==> config.mk <==
export PLATFORM = ihp-sg13g2
export DESIGN_NAME = stack_sequencer
export DESIGN_NICKNAME = d
export VERILOG_FILES = /design/src/rtl/stack_sequencer_pkg.sv /design/src/rtl/stack_sequencer.sv
export SDC_FILE = /design/constraint.sdc
export NUM_CORES = 1
export LEC_CHECK = 0
export BUFFER_PORTS_ARGS = -buffer_cell sg13g2_buf_4
export CORE_ASPECT_RATIO = 1.1
export CORE_UTILIZATION = 45
export DETAILED_ROUTE_END_ITERATION = 10
export GPL_TIMING_DRIVEN = 0
export HOLD_SLACK_MARGIN = 0.02
export PLACE_DENSITY = 0.68
export SKIP_CTS_REPAIR_TIMING = 1
export SYNTH_ARGS = -nofsm -noshare
export SYNTH_HDL_FRONTEND = slang
export SYNTH_SLANG_ARGS = --single-unit
export TNS_END_PERCENT = 5
==> constraint.sdc <==
create_clock -name clk -period 1.9 [get_ports clk]
set_input_delay 0.285 -clock clk [delete_from_list [all_inputs] [get_ports clk]]
set_output_delay 0.285 -clock clk [all_outputs]
set_load 0.05 [all_outputs]
==> src/rtl/stack_sequencer_pkg.sv <==
// -----------------------------------------------------------------------------
// stack_sequencer_pkg
// Shared CPU stack-sequencing definitions:
//   stack_state_t      - sequencer FSM states
//   STACK_PAGE_DEFAULT - high byte of every stack address (6502 page 1)
//   STK_LEN_*          - transfer length encodings (0 is illegal, 1..3 bytes)
//   stk_byte_sel       - picks byte n out of a 24-bit payload
// -----------------------------------------------------------------------------
package stack_sequencer_pkg;

  typedef enum logic [2:0] {
    IDLE,
    PUSH,
    PRE_INC,
    PULL,
    DONE
  } stack_state_t;

  localparam logic [7:0] STACK_PAGE_DEFAULT = 8'h01;

  localparam logic [1:0] STK_LEN_0 = 2'd0;
  localparam logic [1:0] STK_LEN_1 = 2'd1;
  localparam logic [1:0] STK_LEN_2 = 2'd2;
  localparam logic [1:0] STK_LEN_3 = 2'd3;

  // Byte n of a 24-bit word; index 3 has no byte and yields zero.
  function automatic logic [7:0] stk_byte_sel(input logic [23:0] word,
                                              input logic [1:0]  n);
    logic [7:0] b;
    case (n)
      2'd0:    b = word[7:0];
      2'd1:    b = word[15:8];
      2'd2:    b = word[23:16];
      default: b = 8'h00;
    endcase
    return b;
  endfunction

endpackage

==> src/rtl/stack_sequencer.sv <==
// -----------------------------------------------------------------------------
// stack_sequencer
// Sequences 1..3 byte pushes/pulls through the stack page using the external
// S register as pointer. Advances only on cpu_en cycles.
//
// Optional feature: define STACK_WRAP_CHECK_EN to enable the sticky
// stack_wrap flag; otherwise stack_wrap is tied low.
//
// Ports:
//   clk, reset_n         clock, synchronous active-low reset
//   cpu_en               CPU clock-enable; gates state advance and strobes
//   cmd_valid/cmd_ready  command handshake (ready only in IDLE)
//   cmd_pull, cmd_len    direction (1 = pull) and byte count (0 = discard)
//   push_data            push payload, latched at accept
//   s_in, s_inc, s_dec   S register value and its update strobes
//   mem_addr, mem_wd, mem_we, mem_re, mem_rd   CPU memory bus
//   busy, done           not-IDLE flag and one-cycle completion pulse
//   pull_data            assembled pull result (byte 0 = first pulled)
//   stack_wrap           sticky S wrap-around flag
// -----------------------------------------------------------------------------
module stack_sequencer
  import stack_sequencer_pkg::*;
#(
  parameter logic [7:0] STACK_PAGE = STACK_PAGE_DEFAULT
) (
  input  logic        clk,
  input  logic        reset_n,
  input  logic        cpu_en,
  input  logic        cmd_valid,
  output logic        cmd_ready,
  input  logic        cmd_pull,
  input  logic [1:0]  cmd_len,
  input  logic [23:0] push_data,
  input  logic [7:0]  s_in,
  output logic        s_inc,
  output logic        s_dec,
  output logic [15:0] mem_addr,
  output logic [7:0]  mem_wd,
  output logic        mem_we,
  output logic        mem_re,
  input  logic [7:0]  mem_rd,
  output logic        busy,
  output logic        done,
  output logic [23:0] pull_data,
  output logic        stack_wrap
);

  stack_state_t state_q;
  logic [1:0]   cnt_q;        // push: byte still to write; pull: index of last byte
  logic [1:0]   idx_q;        // pull: byte currently being read
  logic [23:0]  data_q;
  logic [23:0]  pull_data_q;

  always_ff @(posedge clk) begin
    if (!reset_n) begin
      state_q     <= IDLE;
      cnt_q       <= 2'd0;
      idx_q       <= 2'd0;
      data_q      <= 24'h0;
      pull_data_q <= 24'h0;
    end else if (cpu_en) begin
      case (state_q)
        IDLE: begin
          if (cmd_valid) begin
            data_q <= push_data;
            cnt_q  <= cmd_len - STK_LEN_1;
            if (cmd_len == STK_LEN_0) begin
              state_q <= DONE;          // illegal length: swallow, no bus traffic
            end else if (cmd_pull) begin
              state_q     <= PRE_INC;
              pull_data_q <= 24'h0;
            end else begin
              state_q <= PUSH;
            end
          end
        end
        PUSH: begin
          if (cnt_q == 2'd0) state_q <= DONE;
          else               cnt_q   <= cnt_q - 2'd1;
        end
        PRE_INC: begin
          idx_q   <= 2'd0;
          state_q <= PULL;
        end
        PULL: begin
          pull_data_q[{idx_q, 3'b000} +: 8] <= mem_rd;
          if (idx_q == cnt_q) state_q <= DONE;
          else                idx_q   <= idx_q + 2'd1;
        end
        DONE:    state_q <= IDLE;
        default: state_q <= IDLE;
      endcase
    end
  end

  // Bus and strobes follow the state directly so S updates on the same edge
  // as the access that used it.
  assign mem_addr  = {STACK_PAGE, s_in};
  assign mem_we    = cpu_en && (state_q == PUSH);
  assign s_dec     = cpu_en && (state_q == PUSH);
  assign mem_re    = cpu_en && ((state_q == PRE_INC) || (state_q == PULL));
  // The last pulled byte leaves S pointing at it, as the 6502 does.
  assign s_inc     = cpu_en && ((state_q == PRE_INC) ||
                                ((state_q == PULL) && (idx_q != cnt_q)));
  assign mem_wd    = (state_q == PUSH) ? stk_byte_sel(data_q, cnt_q) : 8'h00;
  assign cmd_ready = (state_q == IDLE);
  assign busy      = (state_q != IDLE);
  assign done      = cpu_en && (state_q == DONE);
  assign pull_data = pull_data_q;

`ifdef STACK_WRAP_CHECK_EN
  logic wrap_q;

  always_ff @(posedge clk) begin
    if (!reset_n) begin
      wrap_q <= 1'b0;
    end else if ((s_dec && (s_in == 8'h00)) || (s_inc && (s_in == 8'hFF))) begin
      wrap_q <= 1'b1;
    end
  end

  assign stack_wrap = wrap_q;
`else
  assign stack_wrap = 1'b0;
`endif

endmodule
==> out/results.txt, run 1 <==
final setup violation count = 0
Setup CP Type = flop to primary output
Hold Crit Start = push_data[12]
Least-Margin Pin Slew = 0.3660 ns
Final period util = 90.36%
htree depth = 3
die width = 141.2 um
GP Congestion = 0.4991
Max Cap Viol = 0
Buf+Inv Stages, Crit Path = 6
wire per inst = 24.36 um
WP data arrival = 1.43 ns
post-synthesis simple-gate area fraction = 18.37%
crit-path cells = inv_2 -> buf_2 -> buf_2 -> or2_1 -> buf_2 -> buf_1 -> nor2_1 -> buf_4
synth unique cells = 31
initial antenna violation count = 0
mux share of post-synthesis cell area = 8.456%
post-synthesis compound-gate area fraction = 15.93%
DRC Markers = 0
clock slew seen by the registers of the worst setup and hold paths = 0.05 ns
VDD IR-drop max = 2803 uV
Rows = 30
f_max = 582.5 MHz
LEAKAGE = 0.3139 uW
largest net degree at the start of global routing = 9
status = finished, final reports clean
most frequent cells in the layout = 96 x buf_4, 56 x tiehi, 54 x dfrbpq_1, 49 x buf_1, 36 x a21oi_1
CTS Buf Count = 9
WL final = 12470 um
Worst R2R Start = state_q[1]
syn_area_per_cell = 16.61 sq um
gr ovfl total = 0
Clock Skew = 0.006720 ns
Post-Syn Instances = 336
Final #Nets = 560
CTS tree = done
share of cells above drive strength 1 = 21.68%
Crit. Startpoint = state_q[0]
Hold Crit Class = input pin to flop
Starting Density = 46.59%
xor and xnor area share after synthesis = 0.7805%
chip height = 151.8 um
Ys Warns = 1
DP HPWL = 10240 um
CP max FO = 8
tap cells = 0
slowest cell delay on critical path = 0.25 ns
Antenna Nets Post-Route = 0
post-synthesis cell area = 5579 sq um
DRT iter0 DRCs = 182
GRT Total Usage = 8.102%
most used cell, CP = buf_2
relative slew slack = 85.40%
die area = 21430 sq um
DR vias = 2799
crit path time final = 1.717 ns
sequential fraction of the synthesis area = 48.30%
Yosys reg bits = 55
I/O Buffers = 84
final core utilization = 62.95%
ratio of routed vias to standard cells = 5.467
ant diodes = 0
max-fanout violation count = 0
most common cell after layout, fill and taps aside = buf_4
# clock sinks = 55
deepest clock path buffer count = 2
Req. time, crit path = 1.62 ns
count of final max-slew check failures = 0
overall power = 2504 uW
largest family of logic cells by synthesized area = simple AND/OR/NAND/NOR gates
CP top delay family = buffers and inverters
crit path launch type = flop
final hold vios = 0
WHS = 0.2152 ns
area delta synth->final = 35.12%
Crit. End Element = primary output
CORE AREA = 11980 sq um
slowest CP cell = dfrbpq_2
unrepaired setup endpoints after global routing = false
IO Pins = 103
Root Buffer = buf_4
TritonRoute pass-1 iters = 4
Worst-Skew Late Latency = 0.24 ns
post-route cell area = 7539 sq um
predominant post-synthesis flop cell = dfrbpq_1
vias in the first global route = 2979
power per cell area = 332.1 nW/um^2
Post-DP Area = 7394 sq um
first-pass GRT wire length = 19710 um
setup TNS = 0 ns
==> cell usage after synthesis (all sizes together), types with 2 or more instances <==
cell	count	area, sq um
a21oi	36	326.6
buf	41	362.9
nor2b	5	45.36
nor4	4	43.55
xnor2	2	29.03
nor2	18	130.6
inv	14	78.02
nand3	5	45.36
and2	22	199.6
o21ai	11	99.79
mux2	26	471.7
nand2	11	79.83
nand2b	10	90.72
nand3b	3	38.10
dfrbpq	55	2694
nor3	27	259.5
a221oi	25	362.9
or2	6	54.43
a22oi	8	86.79
==> metrics by stage <==
step | instances | setup WS (ns)
floorplan | 398 | 0.2680
global placement | 482 | 0.4602
detailed placement | 502 | 0.1525
CTS | 512 | -0.01083
global route | 512 | 0.02354
finish | 512 | 0.1831
==> flip-flops by register name, summed over array words and instances, names as in the netlist <==
name,flops
cnt_q,2
data_q,24
idx_q,2
pull_data,24
state_q,3
==> worst reg2reg max path, stage by stage (launching register included) <==
cell	delay, ns
dfrbpq_1	0.26
nand3b_1	0.18
buf_4	0.13
buf_1	0.14
nor3_2	0.29
buf_8	0.15
buf_1	0.18
a221oi_1	0.11
nor3_1	0.12
==> metal layers <==
| layer | track usage [%] | part of all wire, % | wire length, um | vias up |
|---|---|---|---|---|
| Metal1 | - | - | - | 1518 |
| Metal2 | 21.19 | 56 | 7038 | 1238 |
| Metal3 | 12.08 | 42 | 5216 | 43 |
| Metal4 | 0.08433 | 1.8 | 220 | 0 |
| Metal5 | 0 | 0 | 0 | - |
==> cell families (layout without fill, tap and decap cells) <==
kind of cell    after synthesis  in the layout
simple gates                114            114
compound gates               81             81
flops                        55             55
buf+inv                      55            169
mux                          26             26
xor+xnor                      3              3
other cells                   2             64
==> final timing paths <==
kind | cells after the start | slack [ns] | end
hold reg to reg | 2 | 0.29 | pull_data[21]
setup reg to reg | 8 | 0.21 | pull_data[6]
hold / removal | 3 | 0.22 | data_q[12]
setup / recovery | 8 | 0.18 | mem_wd[5]
==> area by class of cell <==
cell class,instances,area (sq um)
Sequential cell,55,2696
Clock inverter,1,5.443
Inverter,14,79.83
Fill cell,664,4436
Tie cell,64,464.5
Timing Repair Buffer,104,1366
Buffer,41,362.9
Clock buffer,9,130.6
Multi-Input combinational cell,224,2433
==> where the power goes <==
part,internal [uW],switching [uW]
clock network,177,244
registers,1620,24.2
logic,197,243
Note: power is estimated with default switching activity, not from simulation.
==> inputs of run 2 (changes only) <==
--- a/config.mk
+++ b/config.mk
@@ -7,10 +7,12 @@
 export LEC_CHECK = 0
 export BUFFER_PORTS_ARGS = -buffer_cell sg13g2_buf_4
 export CORE_ASPECT_RATIO = 1.1
+export CORE_MARGIN = 20
 export CORE_UTILIZATION = 45
 export DETAILED_ROUTE_END_ITERATION = 10
 export GPL_TIMING_DRIVEN = 0
 export HOLD_SLACK_MARGIN = 0.02
+export MAX_ROUTING_LAYER = Metal4
 export PLACE_DENSITY = 0.68
 export SKIP_CTS_REPAIR_TIMING = 1
 export SYNTH_ARGS = -nofsm -noshare
==> out/results.txt, run 2 (same netlist as run 1, synthesis figures left out) <==
crit-path cells = inv_2 -> buf_2 -> buf_1 -> or2_1 -> buf_2 -> buf_1 -> nor2_1 -> buf_4
slowest CP cell = dfrbpq_2
count of final max-slew check failures = 0 (unchanged)
Buf+Inv Stages, Crit Path = 6 (unchanged)
DP HPWL = 10500 um (+2.5%)
final hold vios = 0 (unchanged)
most common cell after layout, fill and taps aside = buf_4
GRT Total Usage = 10.75% (+2.6 points)
# clock sinks = 55 (unchanged)
routed length on Metal2 = 7234 um (+2.8%)
f_max = 571.5 MHz (-1.9%)
Filler Cells Inserted = 674 (+1.5%)
Hold EP = data_q[12]
crit path time final = 1.750 ns (+0.03301 ns)
CP max FO = 8 (unchanged)
VDD IR-drop max = 4963 uV (+77%)
Least-Margin Pin Slew = 0.3416 ns (-0.02446 ns)
Final #Nets = 560 (unchanged)
Starting Density = 46.59% (unchanged)
reg-to-reg slack, setup = 0.29 ns (+0.08 ns)
relative slew slack = 86.38% (+0.98 points)
htree depth = 3 (unchanged)
share of cells above drive strength 1 = 21.48% (-0.20 points)
unrepaired setup endpoints after global routing = false
post-route cell area = 7537 sq um (about the same)
slowest cell delay on critical path = 0.24 ns (about the same)
die area = 22920 sq um (+7.0%)
vias in the first global route = 2926 (-1.8%)
Metal4 wire length = 288 um (+31%)
Antenna Nets Post-Route = 0 (unchanged)
Root Buffer = buf_4
I/O Buffers = 84 (unchanged)
GP Congestion = 0.6581 (+32%)
CTS tree = done
WP data arrival = 1.46 ns (+0.03 ns)
Post-DP Area = 7394 sq um (unchanged)
DRC Markers = 0 (unchanged)
crit path launch type = flop
chip height = 156.8 um (+3.3%)
ratio of routed vias to standard cells = 5.410 (-1.0%)
DR WL Metal3 = 5146 um (-1.3%)
final core utilization = 62.94% (about the same)
Setup CP Type = flop to primary output
IO Pins = 103 (unchanged)
area delta synth->final = 35.09% (about the same)
wire per inst = 24.74 um (+1.6%)
CTS Buf Count = 9 (unchanged)
deepest clock path buffer count = 2 (unchanged)
Final period util = 92.10% (+1.7 points)
Clock Skew = 0.005889 ns (-0.0008312 ns)
ant diodes = 0 (unchanged)
Hold Crit Class = input pin to flop
Worst R2R Start = state_q[1]
first-pass GRT wire length = 19690 um (-0.11%)
clock slew seen by the registers of the worst setup and hold paths = 0.05 ns (about the same)
CORE AREA = 11980 sq um (unchanged)
Worst-Skew Late Latency = 0.24 ns (about the same)
WL final = 12670 um (+1.6%)
TritonRoute pass-1 iters = 4 (unchanged)
setup TNS = 0 ns (unchanged)
final setup violation count = 0 (unchanged)
die width = 146.2 um (+3.5%)
gr ovfl total = 0 (unchanged)
largest net degree at the start of global routing = 9 (unchanged)
initial antenna violation count = 0 (unchanged)
DR vias = 2770 (-1.0%)
status = finished, final reports clean
Crit. End Element = primary output
DRT iter0 DRCs = 160 (-12%)
max-fanout violation count = 0 (unchanged)
power per cell area = 332.2 nW/um^2 (about the same)
worst reg-to-reg path cell count = 8 (unchanged)
LEAKAGE = 0.3127 uW (-0.40%)
Max Cap Viol = 0 (unchanged)
Hold Crit Start = push_data[12]
hold path cells = 3 (unchanged)
Req. time, crit path = 1.62 ns (about the same)
CP top delay family = buffers and inverters
most frequent cells in the layout = 96 x buf_4, 56 x tiehi, 54 x dfrbpq_1, 50 x buf_1, 36 x a21oi_1
Rows = 30 (unchanged)
tap cells = 0 (unchanged)
RR Endpoint = pull_data[6]
[run 2: worst min-delay path: stages]
cell     delay, ns
buf_4         0.06
nand2_1       0.03
a21oi_1       0.05
[run 2: where the power goes]
part	switching, uW	total [uW]	internal (uW)
logic	242	438	197
clock network	247	424	177
registers	23.9	1640	1620
total	513	2500	1990
[run 2: how the worst max path moves through the flow]
stage	from	endpoint	cells after the start	slack, ns
floorplan	state_q[0]	s_dec	6	0.27
global placement	state_q[0]	s_dec	7	0.45
finish	state_q[0]	mem_wd[0]	8	0.15
detailed placement	cpu_en	pull_data[6]	9	0.19
CTS	state_q[0]	mem_wd[4]	8	0.01
global route	state_q[0]	mem_wd[1]	8	0.02
[run 2: layout make-up]
cell class              instances  area (sq um)  area share [%]
flip-flops and latches         55          2696           35.77
multi-input cells             224          2433           32.28
repair buffers                104          1364           18.10
tie cells                      64         464.5           6.163
plain buffers                  41         362.9           4.815
clock buffers                   9         130.6           1.733
inverters                      14         79.83           1.059
clock inverters                 1         5.443         0.07222
[run 2: per-layer routing]
metal / vias to the layer above / part of all wire [%] / track usage [%]
Metal1: 1513 / - / -
Metal4: 0 / 2.3 / 0.1239
Metal5: - / 0 / -
Metal2: 1213 / 57 / 21.32
Metal3: 44 / 41 / 10.78
[run 2: metrics by stage]
stage | worst slack, ns | total power [uW] | hold slack (ns) | std cells
6_report | 0.1501 | 2504 | 0.2149 | 512
5_1_grt | 0.01870 | 2599 | 0.1858 | 512
4_1_cts | 0.009522 | 2519 | 0.1957 | 512
3_5_place_dp | 0.1918 | 2099 | 0.2793 | 502
3_3_place_gp | 0.4498 | 2081 | 0.2794 | 482
2_1_floorplan | 0.2680 | 1947 | 0.2836 | 398
==> inputs of run 3 (changes only) <==
--- a/config.mk
+++ b/config.mk
@@ -9,11 +9,13 @@
 export CORE_ASPECT_RATIO = 1.1
 export CORE_MARGIN = 20
 export CORE_UTILIZATION = 45
+export CTS_BUF_LIST = sg13g2_buf_4 sg13g2_buf_8
 export DETAILED_ROUTE_END_ITERATION = 10
 export GPL_TIMING_DRIVEN = 0
 export HOLD_SLACK_MARGIN = 0.02
 export MAX_ROUTING_LAYER = Metal4
 export PLACE_DENSITY = 0.68
+export RECOVER_POWER = 25
 export SKIP_CTS_REPAIR_TIMING = 1
 export SYNTH_ARGS = -nofsm -noshare
 export SYNTH_HDL_FRONTEND = slang
==> out/results.txt, run 3 (same netlist as run 1, synthesis figures left out) <==
most frequent cells in the layout = 75 x buf_1, 71 x buf_4, 56 x tiehi, 54 x dfrbpq_1, 36 x a21oi_1
deepest clock path buffer count = 2 (unchanged)
final hold vios = 0 (unchanged)
Worst-Skew Late Latency = 0.24 ns (about the same)
VDD IR-drop max = 2607 uV (-47%)
IO Pins = 103 (unchanged)
slowest CP cell = dfrbpq_2
final setup violation count = 0 (unchanged)
DRT iter0 DRCs = 152 (-5.0%)
ratio of routed vias to standard cells = 5.395 (-0.29%)
I/O Buffers = 84 (unchanged)
overall power = 2496 uW (-0.32%)
Crit. End Element = primary output
power per cell area = 339.3 nW/um^2 (+2.1%)
WL final = 12650 um (-0.12%)
Buf+Inv Stages, Crit Path = 6 (unchanged)
Max Cap Viol = 0 (unchanged)
crit-path cells = inv_2 -> buf_2 -> buf_1 -> or2_1 -> buf_2 -> buf_1 -> nor2_1 -> buf_4
CORE AREA = 11980 sq um (unchanged)
crit path launch type = flop
Starting Density = 46.59% (unchanged)
relative slew slack = 86.44% (about the same)
chip height = 156.8 um (unchanged)
hold path cells = 3 (unchanged)
Antenna Nets Post-Route = 0 (unchanged)
clock slew seen by the registers of the worst setup and hold paths = 0.05 ns (about the same)
worst reg-to-reg path cell count = 8 (unchanged)
CP max FO = 8 (unchanged)
f_max = 572.3 MHz (+0.15%)
CP top delay family = buffers and inverters
Root Buffer = buf_4
vias in the first global route = 2926 (unchanged)
ant diodes = 0 (unchanged)
slowest cell delay on critical path = 0.24 ns (about the same)
largest net degree at the start of global routing = 9 (unchanged)
Final #Nets = 560 (unchanged)
wire per inst = 24.71 um (-0.12%)
first-pass GRT wire length = 19690 um (unchanged)
DP HPWL = 10500 um (unchanged)
Setup CP Type = flop to primary output
LEAKAGE = 0.3170 uW (+1.4%)
TritonRoute pass-1 iters = 4 (unchanged)
GRT Total Usage = 10.75% (unchanged)
tap cells = 0 (unchanged)
initial antenna violation count = 0 (unchanged)
setup TNS = 0 ns (unchanged)
DRC Markers = 0 (unchanged)
gr ovfl total = 0 (unchanged)
Clock Skew = 0.005461 ns (-0.0004281 ns)
htree depth = 3 (unchanged)
unrepaired setup endpoints after global routing = false
# clock sinks = 55 (unchanged)
max-fanout violation count = 0 (unchanged)
crit path time final = 1.747 ns (-0.002588 ns)
WP data arrival = 1.46 ns (about the same)
CTS Buf Count = 9 (unchanged)
GP Congestion = 0.6581 (unchanged)
area delta synth->final = 31.84%
Hold Crit Class = input pin to flop
critical path depth = 8 (unchanged)
die area = 22920 sq um (unchanged)
Rows = 30 (unchanged)
status = finished, final reports clean
count of final max-slew check failures = 0 (unchanged)
DR vias = 2762 (-0.29%)
die width = 146.2 um (unchanged)
Req. time, crit path = 1.62 ns (about the same)
Least-Margin Pin Slew = 0.3401 ns (-0.001438 ns)
share of cells above drive strength 1 = 16.60% (-4.9 points)
most common cell after layout, fill and taps aside = buf_1
CTS tree = done
Final period util = 91.96% (-0.14 points)
run 3: changes by cell type in the layout (fill, tap and decap cells not counted):
cell   previous run  this run
buf_1            50        75
buf_4            96        71
run 3: metal layers:
layer	part of all wire [%]	wire length (um)	up-vias	GRT usage, %
Metal3	40	5121	48	10.78
Metal4	2.5	319	0	0.1239
Metal2	57	7213	1201	21.32
Metal5	0	0	-	-
Metal1	-	-	1513	-
run 3: area by class of cell:
type | instances | area (sq um)
buffer | 41 | 362.9
clock inverter | 1 | 5.443
multi-input combinational | 224 | 2433
clock buffer | 9 | 130.6
fill | 695 | 4619
tie | 64 | 464.5
sequential | 55 | 2696
inverter | 14 | 79.83
timing repair buffer | 104 | 1183
run 3: path summary, 6_finish.rpt:
| path | startpoint | end | slack [ns] |
|---|---|---|---|
| setup / recovery | state_q[0] | mem_wd[0] | 0.15 |
| hold / removal | push_data[12] | data_q[12] | 0.21 |
| setup reg to reg | state_q[1] | pull_data[6] | 0.28 |
| hold reg to reg | pull_data[19] | pull_data[19] | 0.29 |
run 3: power by group:
part | internal (uW) | total (uW) | switching (uW)
sequential | 1620 | 1640 | 23.6
clock | 177 | 423 | 246
combinational | 190 | 431 | 241
run 3: tightest hold or removal path, cell delays in order:
cell and delay (ns):
buf_4 0.06, nand2_1 0.03, a21oi_1 0.05
run 3: per-stage QoR:
| stage | util, % | hold slack (ns) | area, sq um | std cells | setup slack [ns] |
|---|---|---|---|---|---|
| final | 61.42 | 0.2148 | 7356 | 512 | 0.1527 |
| after CTS | 62.88 | 0.1957 | 7530 | 512 | 0.009522 |
| after global routing | 61.42 | 0.1858 | 7356 | 512 | 0.01870 |
| after detailed placement | 61.74 | 0.2793 | 7394 | 502 | 0.1918 |
| after global placement | 60.53 | 0.2794 | 7249 | 482 | 0.4498 |
| after floorplan | - | 0.2836 | 6029 | 398 | 0.2680 |
